===== config.mk =====
export PLATFORM = asap7
export DESIGN_NAME = rv32i_pipe_ctrl_flat
export DESIGN_NICKNAME = d
export VERILOG_FILES = /design/src/rtl/rv32i_pipe_ctrl_if.sv /design/src/rtl/rv32i_pipe_ctrl.sv /design/src/flat_wrapper.sv
export SDC_FILE = /design/constraint.sdc
export NUM_CORES = 1
export LEC_CHECK = 0
export BUFFER_PORTS_ARGS = -buffer_cell BUFx4_ASAP7_75t_R
export CORE_UTILIZATION = 40
export CORNER = TC
export DETAILED_ROUTE_END_ITERATION = 7
export RECOVER_POWER = 25
export SYNTH_ARGS = -nofsm -noshare
export SYNTH_HDL_FRONTEND = slang
export SYNTH_SLANG_ARGS = --single-unit
export TNS_END_PERCENT = 1

===== constraint.sdc =====
# times in ps, capacitances in fF
create_clock -name clk_i -period 690 [get_ports clk_i]
set_clock_uncertainty 15 [all_clocks]
set_input_delay 138 -clock clk_i [delete_from_list [all_inputs] [get_ports clk_i]]
set_output_delay 138 -clock clk_i [all_outputs]
set_load 10 [all_outputs]

===== src/rtl/rv32i_pipe_ctrl_if.sv =====
// rv32i_pipe_ctrl_if: pipeline-side signals of the sequencing controller
//   master: the pipeline (drives hazard/event inputs, consumes control outputs)
//   slave:  the controller
interface rv32i_pipe_ctrl_if #(parameter int REG_BITS = 5);
  logic                fetch_valid_i;
  logic [REG_BITS-1:0] dec_rs1_i;
  logic [REG_BITS-1:0] dec_rs2_i;
  logic [1:0]          dec_rs_used_i;
  logic                ex_valid_i;
  logic                ex_is_load_i;
  logic [REG_BITS-1:0] ex_rd_i;
  logic                jal_i;
  logic                redirect_i;
  logic                mem_req_i;
  logic                mem_done_i;
  logic                decode_ready_o;
  logic                decode_clear_o;
  logic                execute_clear_o;
  logic                fetch_stall_o;
  logic [1:0]          pc_sel_o;
  logic [1:0]          state_o;
  logic [15:0]         stall_cycles_o;
  modport master (
    output fetch_valid_i, dec_rs1_i, dec_rs2_i, dec_rs_used_i, ex_valid_i, ex_is_load_i,
           ex_rd_i, jal_i, redirect_i, mem_req_i, mem_done_i,
    input  decode_ready_o, decode_clear_o, execute_clear_o, fetch_stall_o, pc_sel_o,
           state_o, stall_cycles_o
  );
  modport slave (
    input  fetch_valid_i, dec_rs1_i, dec_rs2_i, dec_rs_used_i, ex_valid_i, ex_is_load_i,
           ex_rd_i, jal_i, redirect_i, mem_req_i, mem_done_i,
    output decode_ready_o, decode_clear_o, execute_clear_o, fetch_stall_o, pc_sel_o,
           state_o, stall_cycles_o
  );
endinterface


===== src/rtl/rv32i_pipe_ctrl.sv =====
// rv32i_pipe_ctrl: decode/fetch sequencing for load-use, memory waits and redirects
//   clk_i, rst_n_i: clock and asynchronous active-low reset
//   bus (slave): hazard/event inputs in, stall/clear/pc-select controls and stall counter out
module rv32i_pipe_ctrl #(
  parameter int FLUSH_CYCLES = 1,
  parameter int REG_BITS     = 5
) (
  input logic              clk_i,
  input logic              rst_n_i,
  rv32i_pipe_ctrl_if.slave bus
);
  typedef enum logic [1:0] {RUN = 2'b00, LOAD_WAIT = 2'b01, MEM_WAIT = 2'b10, FLUSH = 2'b11} state_t;
  localparam logic [2:0] FLUSH_LOAD = 3'(FLUSH_CYCLES);
  state_t              state, state_nx;
  logic [2:0]          fcnt, fcnt_nx;
  logic                pend, pend_nx;
  logic [15:0]         scnt;
  logic [REG_BITS-1:0] rd;
  logic                hazard, mem_block, redir, done;
  logic                ready, dclr, eclr, stall;
  logic [1:0]          pc_sel;
  assign rd        = bus.ex_rd_i;
  assign redir     = bus.redirect_i;
  assign done      = bus.mem_done_i;
  assign mem_block = bus.mem_req_i & ~done;
  assign hazard    = bus.ex_valid_i & bus.ex_is_load_i & (rd != '0) &
                     ((bus.dec_rs_used_i[0] & (bus.dec_rs1_i == rd)) |
                      (bus.dec_rs_used_i[1] & (bus.dec_rs2_i == rd)));
  always_comb begin
    state_nx = state;
    fcnt_nx  = fcnt;
    pend_nx  = pend;
    ready    = 1'b0;
    dclr     = 1'b0;
    eclr     = 1'b0;
    stall    = 1'b0;
    pc_sel   = 2'b00;
    case (state)
      RUN: begin
        if (redir) begin
          pc_sel   = 2'b10;
          dclr     = 1'b1;
          eclr     = 1'b1;
          fcnt_nx  = FLUSH_LOAD;
          state_nx = FLUSH;
        end else if (mem_block) begin
          stall    = 1'b1;
          state_nx = MEM_WAIT;
        end else if (hazard) begin
          stall    = 1'b1;
          eclr     = 1'b1;
          state_nx = LOAD_WAIT;
        end else if (bus.jal_i) begin
          pc_sel = 2'b01;
          dclr   = 1'b1;
        end else begin
          ready = bus.fetch_valid_i;
        end
      end
      LOAD_WAIT: begin
        if (redir) begin
          pc_sel   = 2'b10;
          dclr     = 1'b1;
          eclr     = 1'b1;
          fcnt_nx  = FLUSH_LOAD;
          state_nx = FLUSH;
        end else begin
          stall    = 1'b1;
          eclr     = 1'b1;
          ready    = done & bus.fetch_valid_i;
          state_nx = done ? RUN : LOAD_WAIT;
        end
      end
      MEM_WAIT: begin
        // a redirect seen while memory is busy is deferred until the access completes
        if (done && (pend || redir)) begin
          pc_sel   = 2'b10;
          dclr     = 1'b1;
          eclr     = 1'b1;
          fcnt_nx  = FLUSH_LOAD;
          pend_nx  = 1'b0;
          state_nx = FLUSH;
        end else begin
          stall    = 1'b1;
          pend_nx  = pend | redir;
          state_nx = done ? RUN : MEM_WAIT;
        end
      end
      FLUSH: begin
        dclr     = 1'b1;
        eclr     = 1'b1;
        stall    = mem_block;
        pc_sel   = redir ? 2'b10 : 2'b00;
        fcnt_nx  = redir ? FLUSH_LOAD : mem_block ? fcnt : fcnt - 3'd1;
        state_nx = (!redir && !mem_block && fcnt <= 3'd1) ? RUN : FLUSH;
      end
    endcase
  end
  always_ff @(posedge clk_i or negedge rst_n_i) begin
    if (!rst_n_i) begin
      state <= RUN;
      fcnt  <= '0;
      pend  <= 1'b0;
      scnt  <= '0;
    end else begin
      state <= state_nx;
      fcnt  <= fcnt_nx;
      pend  <= pend_nx;
      scnt  <= scnt + 16'(stall && scnt != 16'hffff);
    end
  end
  // reset overrides the combinational controls so the pipeline is frozen and squashed
  assign bus.decode_ready_o  = rst_n_i & ready;
  assign bus.decode_clear_o  = ~rst_n_i | dclr;
  assign bus.execute_clear_o = ~rst_n_i | eclr;
  assign bus.fetch_stall_o   = ~rst_n_i | stall;
  assign bus.pc_sel_o        = rst_n_i ? pc_sel : 2'b00;
  assign bus.state_o         = state;
  assign bus.stall_cycles_o  = scnt;
endmodule

===== src/flat_wrapper.sv =====
// flat-port wrapper written by rule: the top's interface ports become plain ports
module rv32i_pipe_ctrl_flat 
#(
  parameter int FLUSH_CYCLES = 1,
  parameter int REG_BITS     = 5
)
  (clk_i, rst_n_i, bus_fetch_valid_i, bus_dec_rs1_i, bus_dec_rs2_i, bus_dec_rs_used_i, bus_ex_valid_i, bus_ex_is_load_i, bus_ex_rd_i, bus_jal_i, bus_redirect_i, bus_mem_req_i, bus_mem_done_i, bus_decode_ready_o, bus_decode_clear_o, bus_execute_clear_o, bus_fetch_stall_o, bus_pc_sel_o, bus_state_o, bus_stall_cycles_o);
  rv32i_pipe_ctrl_if #(.REG_BITS(REG_BITS)) bus_i ();
  input logic clk_i;
  input logic rst_n_i;
  input wire logic [$bits(bus_i.fetch_valid_i)-1:0] bus_fetch_valid_i;
  input wire logic [$bits(bus_i.dec_rs1_i)-1:0] bus_dec_rs1_i;
  input wire logic [$bits(bus_i.dec_rs2_i)-1:0] bus_dec_rs2_i;
  input wire logic [$bits(bus_i.dec_rs_used_i)-1:0] bus_dec_rs_used_i;
  input wire logic [$bits(bus_i.ex_valid_i)-1:0] bus_ex_valid_i;
  input wire logic [$bits(bus_i.ex_is_load_i)-1:0] bus_ex_is_load_i;
  input wire logic [$bits(bus_i.ex_rd_i)-1:0] bus_ex_rd_i;
  input wire logic [$bits(bus_i.jal_i)-1:0] bus_jal_i;
  input wire logic [$bits(bus_i.redirect_i)-1:0] bus_redirect_i;
  input wire logic [$bits(bus_i.mem_req_i)-1:0] bus_mem_req_i;
  input wire logic [$bits(bus_i.mem_done_i)-1:0] bus_mem_done_i;
  output wire logic [$bits(bus_i.decode_ready_o)-1:0] bus_decode_ready_o;
  output wire logic [$bits(bus_i.decode_clear_o)-1:0] bus_decode_clear_o;
  output wire logic [$bits(bus_i.execute_clear_o)-1:0] bus_execute_clear_o;
  output wire logic [$bits(bus_i.fetch_stall_o)-1:0] bus_fetch_stall_o;
  output wire logic [$bits(bus_i.pc_sel_o)-1:0] bus_pc_sel_o;
  output wire logic [$bits(bus_i.state_o)-1:0] bus_state_o;
  output wire logic [$bits(bus_i.stall_cycles_o)-1:0] bus_stall_cycles_o;
  assign bus_i.fetch_valid_i = bus_fetch_valid_i;
  assign bus_i.dec_rs1_i = bus_dec_rs1_i;
  assign bus_i.dec_rs2_i = bus_dec_rs2_i;
  assign bus_i.dec_rs_used_i = bus_dec_rs_used_i;
  assign bus_i.ex_valid_i = bus_ex_valid_i;
  assign bus_i.ex_is_load_i = bus_ex_is_load_i;
  assign bus_i.ex_rd_i = bus_ex_rd_i;
  assign bus_i.jal_i = bus_jal_i;
  assign bus_i.redirect_i = bus_redirect_i;
  assign bus_i.mem_req_i = bus_mem_req_i;
  assign bus_i.mem_done_i = bus_mem_done_i;
  assign bus_decode_ready_o = bus_i.decode_ready_o;
  assign bus_decode_clear_o = bus_i.decode_clear_o;
  assign bus_execute_clear_o = bus_i.execute_clear_o;
  assign bus_fetch_stall_o = bus_i.fetch_stall_o;
  assign bus_pc_sel_o = bus_i.pc_sel_o;
  assign bus_state_o = bus_i.state_o;
  assign bus_stall_cycles_o = bus_i.stall_cycles_o;
  rv32i_pipe_ctrl #(.FLUSH_CYCLES(FLUSH_CYCLES), .REG_BITS(REG_BITS)) u_core (.clk_i(clk_i), .rst_n_i(rst_n_i), .bus(bus_i));
endmodule

==> run_results.csv, run 1 <==
group,metric,value,unit
clocking,htreeDepth,1,
critical_path,crit_type,"input port to primary output",
flow_run,maxCapViolCount,0,
critical_path,rrSetupSlack,328,ps
critical_path,end_kind,"primary output",
synthesis,synthesis.area,22.5,um2
route,wl_m3,223,um
clocking,post-cts-setup-buffer-count,0,
place,dp.cells,279,
outcome,status,"finished, final reports clean",
worst_hold_path,min_path_type,"flip-flop to flip-flop",
die,die_height,9.50,um
critical_path,cpMostUsedCell,"BUFx4",
clocking,cts.sinks,22,
global_route,grt_max_degree,27,
critical_path,crit_chain,"BUFx4 > XNOR2x2 > AND4x1 > AOI22x1 > OA21x2 > OAI21x1 > OR2x4 > BUFx4",
synthesis,syn_inst,159,
global_route,globalRouteTotalUtil,6.70,%
route,drt-pass1-iter-count,2,
sta,hold_viol,0,
pwr,swShare,50.8,%
die,dieArea,90.2,um2
sta,setup_violations,0,
critical_path,critPathLaunchType,"input port",
clocking,ctsResizeCount,0,
sta,fin_crit,561,ps
pwr,power_switching,0.153,mW
synthesis,synth_compound_area_share,13.2,%
clocking,cts_tree,"done",
synthesis,synth.distinct_cells,35,
cells_and_area,n_antenna_cell,0,
place,gp_congestion,0.552,
die,num_rows,27,
cells_and_area,nNetsFinal,256,
sta,setup_tns,0,ps
place,place_hpwl,388,um
critical_path,cp.required,537,ps
synthesis,ys_seq_area_share,37.1,%
clocking,numCtsBuffers,3,
die,ios,50,
clocking,clock_tree.buffer_depth,2,
route,wl_per_cell,1.64,um
sta,post-route-period-util,81.3,%
critical_path,arrival,408,ps
critical_path,crit_path_max_fanout,16,
cells_and_area,finalNonFillerCells,283,
place,place_ws,128,ps
sta,tightest_slew,111,ps
pwr,p_clk_share,6.9,%
pwr,seq_power_share,29.6,%
synthesis,synthSimpleGateAreaFrac,23.3,%
pwr,ir_drop,1.82,mV
synthesis,synth_comb_area_leader,"simple AND/OR/NAND/NOR gates",
global_route,grt_pass1_wl,764,um
sta,rsz0062_at_grt,"false",
synthesis,postSynthAreaPerCell,0.141,um2
route,drc,0,
route,dr_wl_m4,47,um
clocking,insertion_delay,48,ps
place,numPortBuffers,49,
cells_and_area,areaGrowthSynthToFinish,33.1,%
clocking,ctsHoldBuffers,0,
sta,worst_slack,129,ps
route,m2Wirelength,172,um
synthesis,ys_ff_latch,22,
die,die_w,9.50,um
synthesis,synth_warnings,1,
sta,slew_violations,0,
pwr,p_int,0.148,mW
clocking,path_clk_slew,37,ps
critical_path,worst_path_max_delay_cell,"OAI21x1",
cells_and_area,fillers,300,
route,wl,464,um
route,final_antenna_net_count,0,
route,via_count,1643,
pwr,cellLeakagePower,22.1,nW
pwr,power_frac_comb,63.5,%
sta,relSlewSlack,65.3,%
synthesis,synthAdderAreaFrac,0,%
global_route,grt-ovfl-total,0,
global_route,first_global_vias,1662,
pwr,powerDensity,10100,nW/um2
route,vias_per_cell,5.81,
cells_and_area,layout-drive-gt1-share,41.5,%
route,drtIter0Drc,20,
synthesis,synthXorXnorAreaFrac,18.6,%
sta,fmax,1.78,GHz
clocking,cts_root_buf,"BUFx2",
die,initial_core_util,41.4,%
die,core,54.3,um2
critical_path,cp_slowest_stage_delay,53,ps
[sequential cells by signal, indices dropped and copies added, names as in the netlist]
register	count
u_core.fcnt	3
u_core.bus.state_o	2
u_core.bus.stall_cycles_o	16
u_core.pend	1
[power by group through the flow]
stage               combinational (mW)  sequential (mW)  clock (mW)
floorplan                        0.158           0.0830           0
global placement                 0.191           0.0904           0
detailed placement               0.192           0.0910           0
CTS                              0.193           0.0895      0.0214
global route                     0.198           0.0912      0.0223
finish                           0.191           0.0893      0.0207
[cell usage in the layout, fill, tap and decap left out, drive strengths merged]
cell type  count
NAND2          3
OA211          3
BUF           53
OR2            2
XOR2           1
NOR2           8
NAND3          1
OR5            1
AO21           4
AND4          10
AND5           2
AOI22          3
AND3          12
AND2           6
XNOR2         24
AO32           1
OA21           7
AOI21          1
DFFASRHQN     22
OAI22          1
OR3            4
AO221          1
OR4            5
OAI21          5
TIEHI         22
INV           27
[cell usage after synthesis, drive strengths merged]
master / number / share of area [%]
OR5: 1 / 0.52
TIEHI: 1 / 0.19
BUF: 4 / 1.9
OA211: 3 / 1.6
AO21: 4 / 1.6
OA21: 7 / 3.2
AND4: 10 / 4.9
DFFASRHQN: 22 / 37
OR2: 2 / 0.91
XNOR2: 24 / 18
OR4: 5 / 2.3
AOI22: 3 / 1.9
XOR2: 1 / 0.71
AO221: 1 / 0.71
AND5: 2 / 1.0
OAI22: 1 / 0.65
AND3: 12 / 4.8
OR3: 4 / 1.6
AND2: 6 / 2.3
OAI21: 5 / 2.6
NOR2: 8 / 3.1
NAND3: 1 / 0.71
NAND2: 3 / 1.2
AOI21: 1 / 0.52
INV: 27 / 5.6
AO32: 1 / 0.52
[stage by stage]
stage | total power, mW | hold slack [ps] | cell area [um2] | util, %
after global placement | 0.282 | 46.1 | 29.6 | 54.4
after global routing | 0.312 | 46.4 | 29.9 | 55.1
after CTS | 0.304 | 44.3 | 29.9 | 55.1
final | 0.302 | 44.7 | 29.9 | 55.1
after floorplan | 0.241 | 42.3 | 23.4 | -
after detailed placement | 0.283 | 44.9 | 29.6 | 54.4
[layer usage]
| layer | track usage, % | part of all wire, % |
|---|---|---|
| M7 | 0 | 0 |
| M6 | 0 | 0 |
| M4 | 2.85 | 10 |
| M2 | 14.2 | 37 |
| M5 | 2.54 | 4.5 |
| M3 | 13.2 | 48 |
[critical path, delay by kind of cell]
kind | cells | cell delay, ps
compound gates | 3 | 99
buf+inv | 2 | 59
xor+xnor | 1 | 29
simple gates | 2 | 80
[worst paths after layout]
check	startpoint	to	depth (start not counted)
setup / recovery	bus_ex_rd_i[0]	bus_fetch_stall_o	8
hold / removal	u_core.fcnt[1]	u_core.fcnt[1]	1
setup reg to reg	u_core.bus.stall_cycles_o[7]	u_core.bus.stall_cycles_o[14]	5
hold reg to reg	u_core.fcnt[1]	u_core.fcnt[1]	1
max in group asynchronous	rst_n_i	u_core.bus.stall_cycles_o[13]	1
min in group asynchronous	rst_n_i	u_core.fcnt[2]	1
[layout make-up]
class / count / area, um2 / area share [%]
multi-input cells: 105 / 12.4 / 41.5
flip-flops and latches: 22 / 8.34 / 27.9
inverters: 27 / 1.27 / 4.24
well taps: 54 / 1.57 / 5.26
tie cells: 22 / 0.962 / 3.22
clock buffers: 4 / 0.394 / 1.32
repair buffers: 49 / 4.97 / 16.6
[kinds of logic (layout without fill, tap and decap cells)]
logic type,count (synthesis),after routing
AOI/OAI and AO/OA,26,26
and+or+nand+nor,54,54
other,1,22
DFF,22,22
buffers and inverters,31,80
xor gates and xnor gates,25,25
Note: power is estimated with default switching activity, not from simulation.
==> inputs of run 2 (changes only) <==
--- a/config.mk
+++ b/config.mk
@@ -9,6 +9,7 @@
 export CORE_UTILIZATION = 40
 export CORNER = TC
 export DETAILED_ROUTE_END_ITERATION = 7
+export PLACE_DENSITY = 0.67
 export RECOVER_POWER = 25
 export SYNTH_ARGS = -nofsm -noshare
 export SYNTH_HDL_FRONTEND = slang
==> constraint.sdc (replaced) <==
# times in ps, capacitances in fF
create_clock -name clk_i -period 460 [get_ports clk_i]
set_clock_uncertainty 15 [all_clocks]
set_input_delay 92 -clock clk_i [delete_from_list [all_inputs] [get_ports clk_i]]
set_output_delay 92 -clock clk_i [all_outputs]
set_load 10 [all_outputs]
==> run 2 against run 1 <==
First-iteration DRC count decreased by 30%. Non-clock buffer count is 3 higher. Via count fell by 0.30%. Worst setup slack worse by 96 ps. Power is 52% higher. Global-route usage fell by 0.86 points. Utilization is 0.59 points higher. Critical endpoint unchanged.
==> run_results.csv, run 2 (synthesis gave the netlist of run 1 again) <==
group,metric,value,unit
route,via_count,1638,
sta,setup_violations,0,
critical_path,crit_path_max_fanout,9,
die,core,54.3,um2
cells_and_area,n_antenna_cell,0,
route,wl_per_cell,1.45,um
die,num_rows,27,
die,die_height,9.50,um
cells_and_area,nNetsFinal,259,
critical_path,crit_chain,"AND2x2 > NAND2x1 > OA21x2 > OAI21x1 > OR2x4 > BUFx4",
pwr,powerDensity,15200,nW/um2
sta,fmax,2.34,GHz
clocking,ctsResizeCount,0,
clocking,cts_root_buf,"BUFx2",
place,gp_congestion,0.525,
cells_and_area,areaGrowthSynthToFinish,34.5,%
clocking,cts_tree,"done",
critical_path,critPathLaunchType,"flip-flop",
global_route,grt_pass1_wl,684,um
cells_and_area,layout-drive-gt1-share,42.2,%
route,dr_wl_m4,37,um
pwr,p_total,0.458,mW
global_route,grt_max_degree,27,
flow_run,maxCapViolCount,0,
route,wl_m3,192,um
route,wl,415,um
die,initial_core_util,41.4,%
critical_path,worst-path-buf-inv,1,
global_route,grt-ovfl-total,0,
cells_and_area,design_area,30.2,um2
critical_path,crit_type,"flip-flop to primary output",
cells_and_area,largest_reg_flops,16,
sta,slew_violations,0,
sta,relSlewSlack,64.0,%
sta,rsz0062_at_grt,"false",
place,place_ws,38.9,ps
clocking,path_clk_slew,39,ps
cells_and_area,layout_common_cells,"BUFx4 (48), INVx1 (25), DFFASRHQNx1 (22), TIEHIx1 (22)",
critical_path,arrival,320,ps
sta,setup_tns,0,ps
sta,tightest_slew,115,ps
clocking,cts.sinks,22,
place,place_hpwl,336,um
critical_path,end_kind,"primary output",
die,die_w,9.50,um
pwr,cellLeakagePower,22.5,nW
route,top_layer,"M5",
route,final_antenna_net_count,0,
critical_path,cp.required,353,ps
clocking,post-cts-setup-buffer-count,0,
global_route,globalRouteTotalUtil,5.83,%
critical_path,r2r_cells,5,
worst_hold_path,min_path_type,"input port to asynchronous set/reset pin",
pwr,ir_drop,3.03,mV
critical_path,cp_slowest_stage_delay,93,ps
sta,fin_crit,427,ps
critical_path,worst_path_max_delay_cell,"DFFASRHQNx1",
clocking,numCtsBuffers,3,
route,m2Wirelength,166,um
cells_and_area,final_common_cell,"BUFx4",
critical_path,rr_startpoint,"u_core.bus.stall_cycles_o[7]",
cells_and_area,fillers,298,
route,drtIter0Drc,14,
route,vias_per_cell,5.73,
sta,post-route-period-util,92.9,%
global_route,first_global_vias,1562,
place,dpl-instance-area,29.6,um2
clocking,htreeDepth,1,
clocking,ctsHoldBuffers,0,
sta,worst_slack,32.9,ps
cells_and_area,multiInputGateArea,12.4,um2
place,numPortBuffers,49,
cells_and_area,seqCellArea,8.34,um2
critical_path,critPathTopFamily,"simple AND/OR/NAND/NOR gates",
outcome,status,"finished, final reports clean",
critical_path,r2r_end,"u_core.bus.stall_cycles_o[14]",
cells_and_area,finalNonFillerCells,286,
critical_path,rrSetupSlack,97,ps
clocking,insertion_delay,48,ps
clocking,clock_tree.buffer_depth,2,
place,dp.cells,280,
sta,hold_viol,0,
route,drt-pass1-iter-count,3,
die,dieArea,90.2,um2
route,drc,0,
die,ios,50,
## run 2: changes by cell type in the layout (fill, tap and decap cells not counted), sizes merged
cell  previous run  this run
BUF             53        56
## run 2: area by class of cell
| cell class | count | share of cell area [%] |
|---|---|---|
| clock buffer | 4 | 1.30 |
| inverter | 27 | 4.19 |
| multi-input combinational | 105 | 41.0 |
| sequential | 22 | 27.6 |
| tap | 54 | 5.21 |
| tie | 22 | 3.18 |
| timing repair buffer | 52 | 17.5 |
## run 2: metal layers
metal	global-route usage (%)	vias up
M1	-	646
M2	13.0	891
M3	10.8	74
M4	3.03	27
M5	1.73	0
M6	0	0
M7	0	-
## run 2: power by group
part	internal (mW)	leakage, nW	switching [mW]
clock	0.0140	0.443	0.0175
combinational	0.119	18.0	0.179
sequential	0.0959	4.05	0.0331
## run 2: worst reg2reg max path, delay by kind of cell, from the launching register on
kind	cells	stage delay [ps]
flip-flops	1	84
XOR/XNOR	1	30
AND/OR/NAND/NOR	4	219
## run 2: how the worst max path moves through the flow
stage / from / end / depth (start not counted)
2_1_floorplan: bus_ex_rd_i[4] / bus_pc_sel_o[0] / 5
3_3_place_gp: bus_ex_rd_i[4] / bus_pc_sel_o[0] / 7
3_5_place_dp: bus_ex_rd_i[4] / bus_pc_sel_o[0] / 7
4_1_cts: u_core.bus.state_o[1] / bus_fetch_stall_o / 7
5_1_grt: u_core.bus.state_o[0] / bus_fetch_stall_o / 6
6_report: u_core.bus.state_o[0] / bus_fetch_stall_o / 6
## run 2: metrics by stage
step / hold slack (ps) / utilization [%]
2_1_floorplan: 42.3 / -
3_3_place_gp: 45.5 / 54.6
3_5_place_dp: 45.4 / 54.6
4_1_cts: 31.0 / 55.3
5_1_grt: 39.1 / 55.7
6_report: 36.4 / 55.7
==> inputs of run 3 (changes only) <==
--- a/config.mk
+++ b/config.mk
@@ -5,11 +5,12 @@
 export SDC_FILE = /design/constraint.sdc
 export NUM_CORES = 1
 export LEC_CHECK = 0
-export BUFFER_PORTS_ARGS = -buffer_cell BUFx4_ASAP7_75t_R
+export CORE_ASPECT_RATIO = 1.4
+export CORE_MARGIN = 1
 export CORE_UTILIZATION = 40
 export CORNER = TC
 export DETAILED_ROUTE_END_ITERATION = 7
-export PLACE_DENSITY = 0.67
+export DONT_BUFFER_PORTS = 1
 export RECOVER_POWER = 25
 export SYNTH_ARGS = -nofsm -noshare
 export SYNTH_HDL_FRONTEND = slang
==> run 3 against run 2 <==
Hold slack got worse by 19 ps. Clock power fell by 28%. Wire length rose by 5.8%. Sequential power rose by 4%. Die area rose by 0.46%. Fmax fell by 2.9%.
==> run_results.csv, run 3 (synthesis gave the netlist of run 1 again) <==
group,metric,value,unit
outcome,status,"finished, final reports clean",
sta,worst_slack,20.1,ps
critical_path,arrival,333,ps
route,wl_m3,228,um
pwr,p_clk_share,5.7,%
worst_hold_path,min_path_type,"input port to flip-flop",
clocking,cts.sinks,22,
clocking,cts_root_buf,"BUFx2",
global_route,grt_pass1_wl,702,um
route,via_count,1476,
die,ios,50,
route,vias_per_cell,5.98,
pwr,p_int,0.177,mW
cells_and_area,largest_reg_flops,16,
global_route,grt-ovfl-total,0,
critical_path,r2r_end,"u_core.bus.stall_cycles_o[14]",
place,gp_congestion,0.500,
pwr,seq_power_share,33.7,%
clocking,post-cts-setup-buffer-count,0,
sta,tightest_slew,116,ps
critical_path,critPathLaunchType,"flip-flop",
critical_path,crit_type,"flip-flop to primary output",
cells_and_area,areaGrowthSynthToFinish,12.9,%
pwr,swShare,55.6,%
critical_path,cp.required,353,ps
sta,post-route-period-util,95.6,%
sta,setup_tns,0,ps
place,numPortBuffers,0,
worst_hold_path,hold_end,"u_core.pend",
clocking,ctsResizeCount,0,
sta,slew_violations,0,
die,die_height,10.9,um
sta,fmax,2.27,GHz
route,drc,0,
cells_and_area,layout_common_cells,"INVx1 (25), DFFASRHQNx1 (22), TIEHIx1 (22), XNOR2x2 (12), XNOR2x1 (12)",
pwr,power_switching,0.221,mW
clocking,path_clk_slew,35,ps
pwr,cellLeakagePower,15.7,nW
cells_and_area,layout-drive-gt1-share,26.8,%
critical_path,rr_startpoint,"u_core.bus.state_o[1]",
clocking,cts_tree,"done",
die,die_w,8.34,um
die,core,54.1,um2
route,m2Wirelength,132,um
route,drt-pass1-iter-count,2,
sta,hold_viol,0,
route,final_antenna_net_count,0,
die,initial_core_util,41.5,%
critical_path,r2r_cells,8,
clocking,insertion_delay,47,ps
cells_and_area,n_antenna_cell,0,
worst_hold_path,holdPathStages,1,
route,wl_per_cell,1.78,um
sta,rsz0062_at_grt,"false",
global_route,first_global_vias,1506,
route,dr_wl_m4,49,um
critical_path,rrSetupSlack,91,ps
clocking,clock_tree.buffer_depth,2,
cells_and_area,final_common_cell,"INVx1",
place,place_hpwl,347,um
critical_path,crit_path_max_fanout,9,
global_route,grt_max_degree,21,
global_route,globalRouteTotalUtil,6.04,%
clocking,htreeDepth,1,
sta,setup_violations,0,
clocking,numCtsBuffers,3,
route,top_layer,"M5",
sta,relSlewSlack,63.7,%
flow_run,maxCapViolCount,0,
cells_and_area,nNetsFinal,211,
pwr,ir_drop,2.14,mV
critical_path,end_kind,"primary output",
die,num_rows,32,
pwr,powerDensity,15700,nW/um2
place,place_ws,60.2,ps
route,wl,439,um
die,dieArea,90.6,um2
worst_hold_path,min-delay-start,"bus_mem_done_i",
pwr,power_frac_comb,60.6,%
route,drtIter0Drc,17,
sta,fin_crit,440,ps
==> run 3: cell count changes in the layout (fill, tap and decap cells not counted) <==
| cell | delta |
|---|---|
| BUFx6f | -1 |
| BUFx2 | +1 |
| BUFx4 | -48 |
| BUFx8 | -1 |
==> run 3: cell type report <==
| cell class | count | area, um2 |
|---|---|---|
| Clock buffer | 3 | 0.219 |
| Multi-Input combinational cell | 105 | 12.4 |
| Tie cell | 22 | 0.962 |
| Inverter | 27 | 1.27 |
| Timing Repair Buffer | 4 | 0.321 |
| Sequential cell | 22 | 8.34 |
| Fill cell | 299 | 28.7 |
| Tap cell | 64 | 1.87 |
==> run 3: worst max path at each step <==
stage                          start                 end  slack [ps]  cells past startpoint
2_1_floorplan         bus_ex_rd_i[4]     bus_pc_sel_o[0]          67                      5
3_3_place_gp          bus_ex_rd_i[4]     bus_pc_sel_o[0]          61                      5
3_5_place_dp          bus_ex_rd_i[4]     bus_pc_sel_o[0]          60                      5
4_1_cts        u_core.bus.state_o[1]  bus_decode_ready_o          18                      5
5_1_grt        u_core.bus.state_o[1]   bus_fetch_stall_o           6                      6
6_report       u_core.bus.state_o[1]   bus_fetch_stall_o          20                      6
==> run 3: critical path, stage by stage, from the launching register on <==
cell and delay, ps:
DFFASRHQNx1 105, INVx6 32, AND2x2 35, NAND2x1 25, OA21x2 28, OAI21x1 13, OR2x4 44
==> run 3: per-layer routing <==
layer	global-route usage [%]	vias up
M5	2.75	0
M3	12.8	102
M1	-	545
M2	11.0	802
M6	0	0
M4	2.89	27
M7	0	-
==> run 3: power groups by stage <==
stage	clock network [mW]	logic, mW	registers (mW)
final	0.0227	0.241	0.134
after global routing	0.0250	0.250	0.137
after CTS	0.0236	0.242	0.135
after detailed placement	0	0.240	0.137
after global placement	0	0.238	0.135
after floorplan	0	0.237	0.124
==> run 3: repair_timing <==
| item | 4_1_cts | 5_1_grt |
|---|---|---|
| hold endpoints to repair | 7 | 15 |
| setup endpoints to repair | 0 | 0 |
| hold buffers | 1 | 1 |
==> run 3: per-stage QoR <==
step | hold slack, ps | cells | power, mW | utilization (%) | cell area, um2
floorplan | 42.3 | 180 | 0.361 | - | 23.4
global placement | 46.1 | 242 | 0.374 | 46.2 | 25.0
detailed placement | 45.5 | 242 | 0.377 | 46.2 | 25.0
CTS | 0.495 | 246 | 0.400 | 46.8 | 25.3
global route | 12.6 | 247 | 0.412 | 46.9 | 25.4
finish | 17.2 | 247 | 0.398 | 46.9 | 25.4
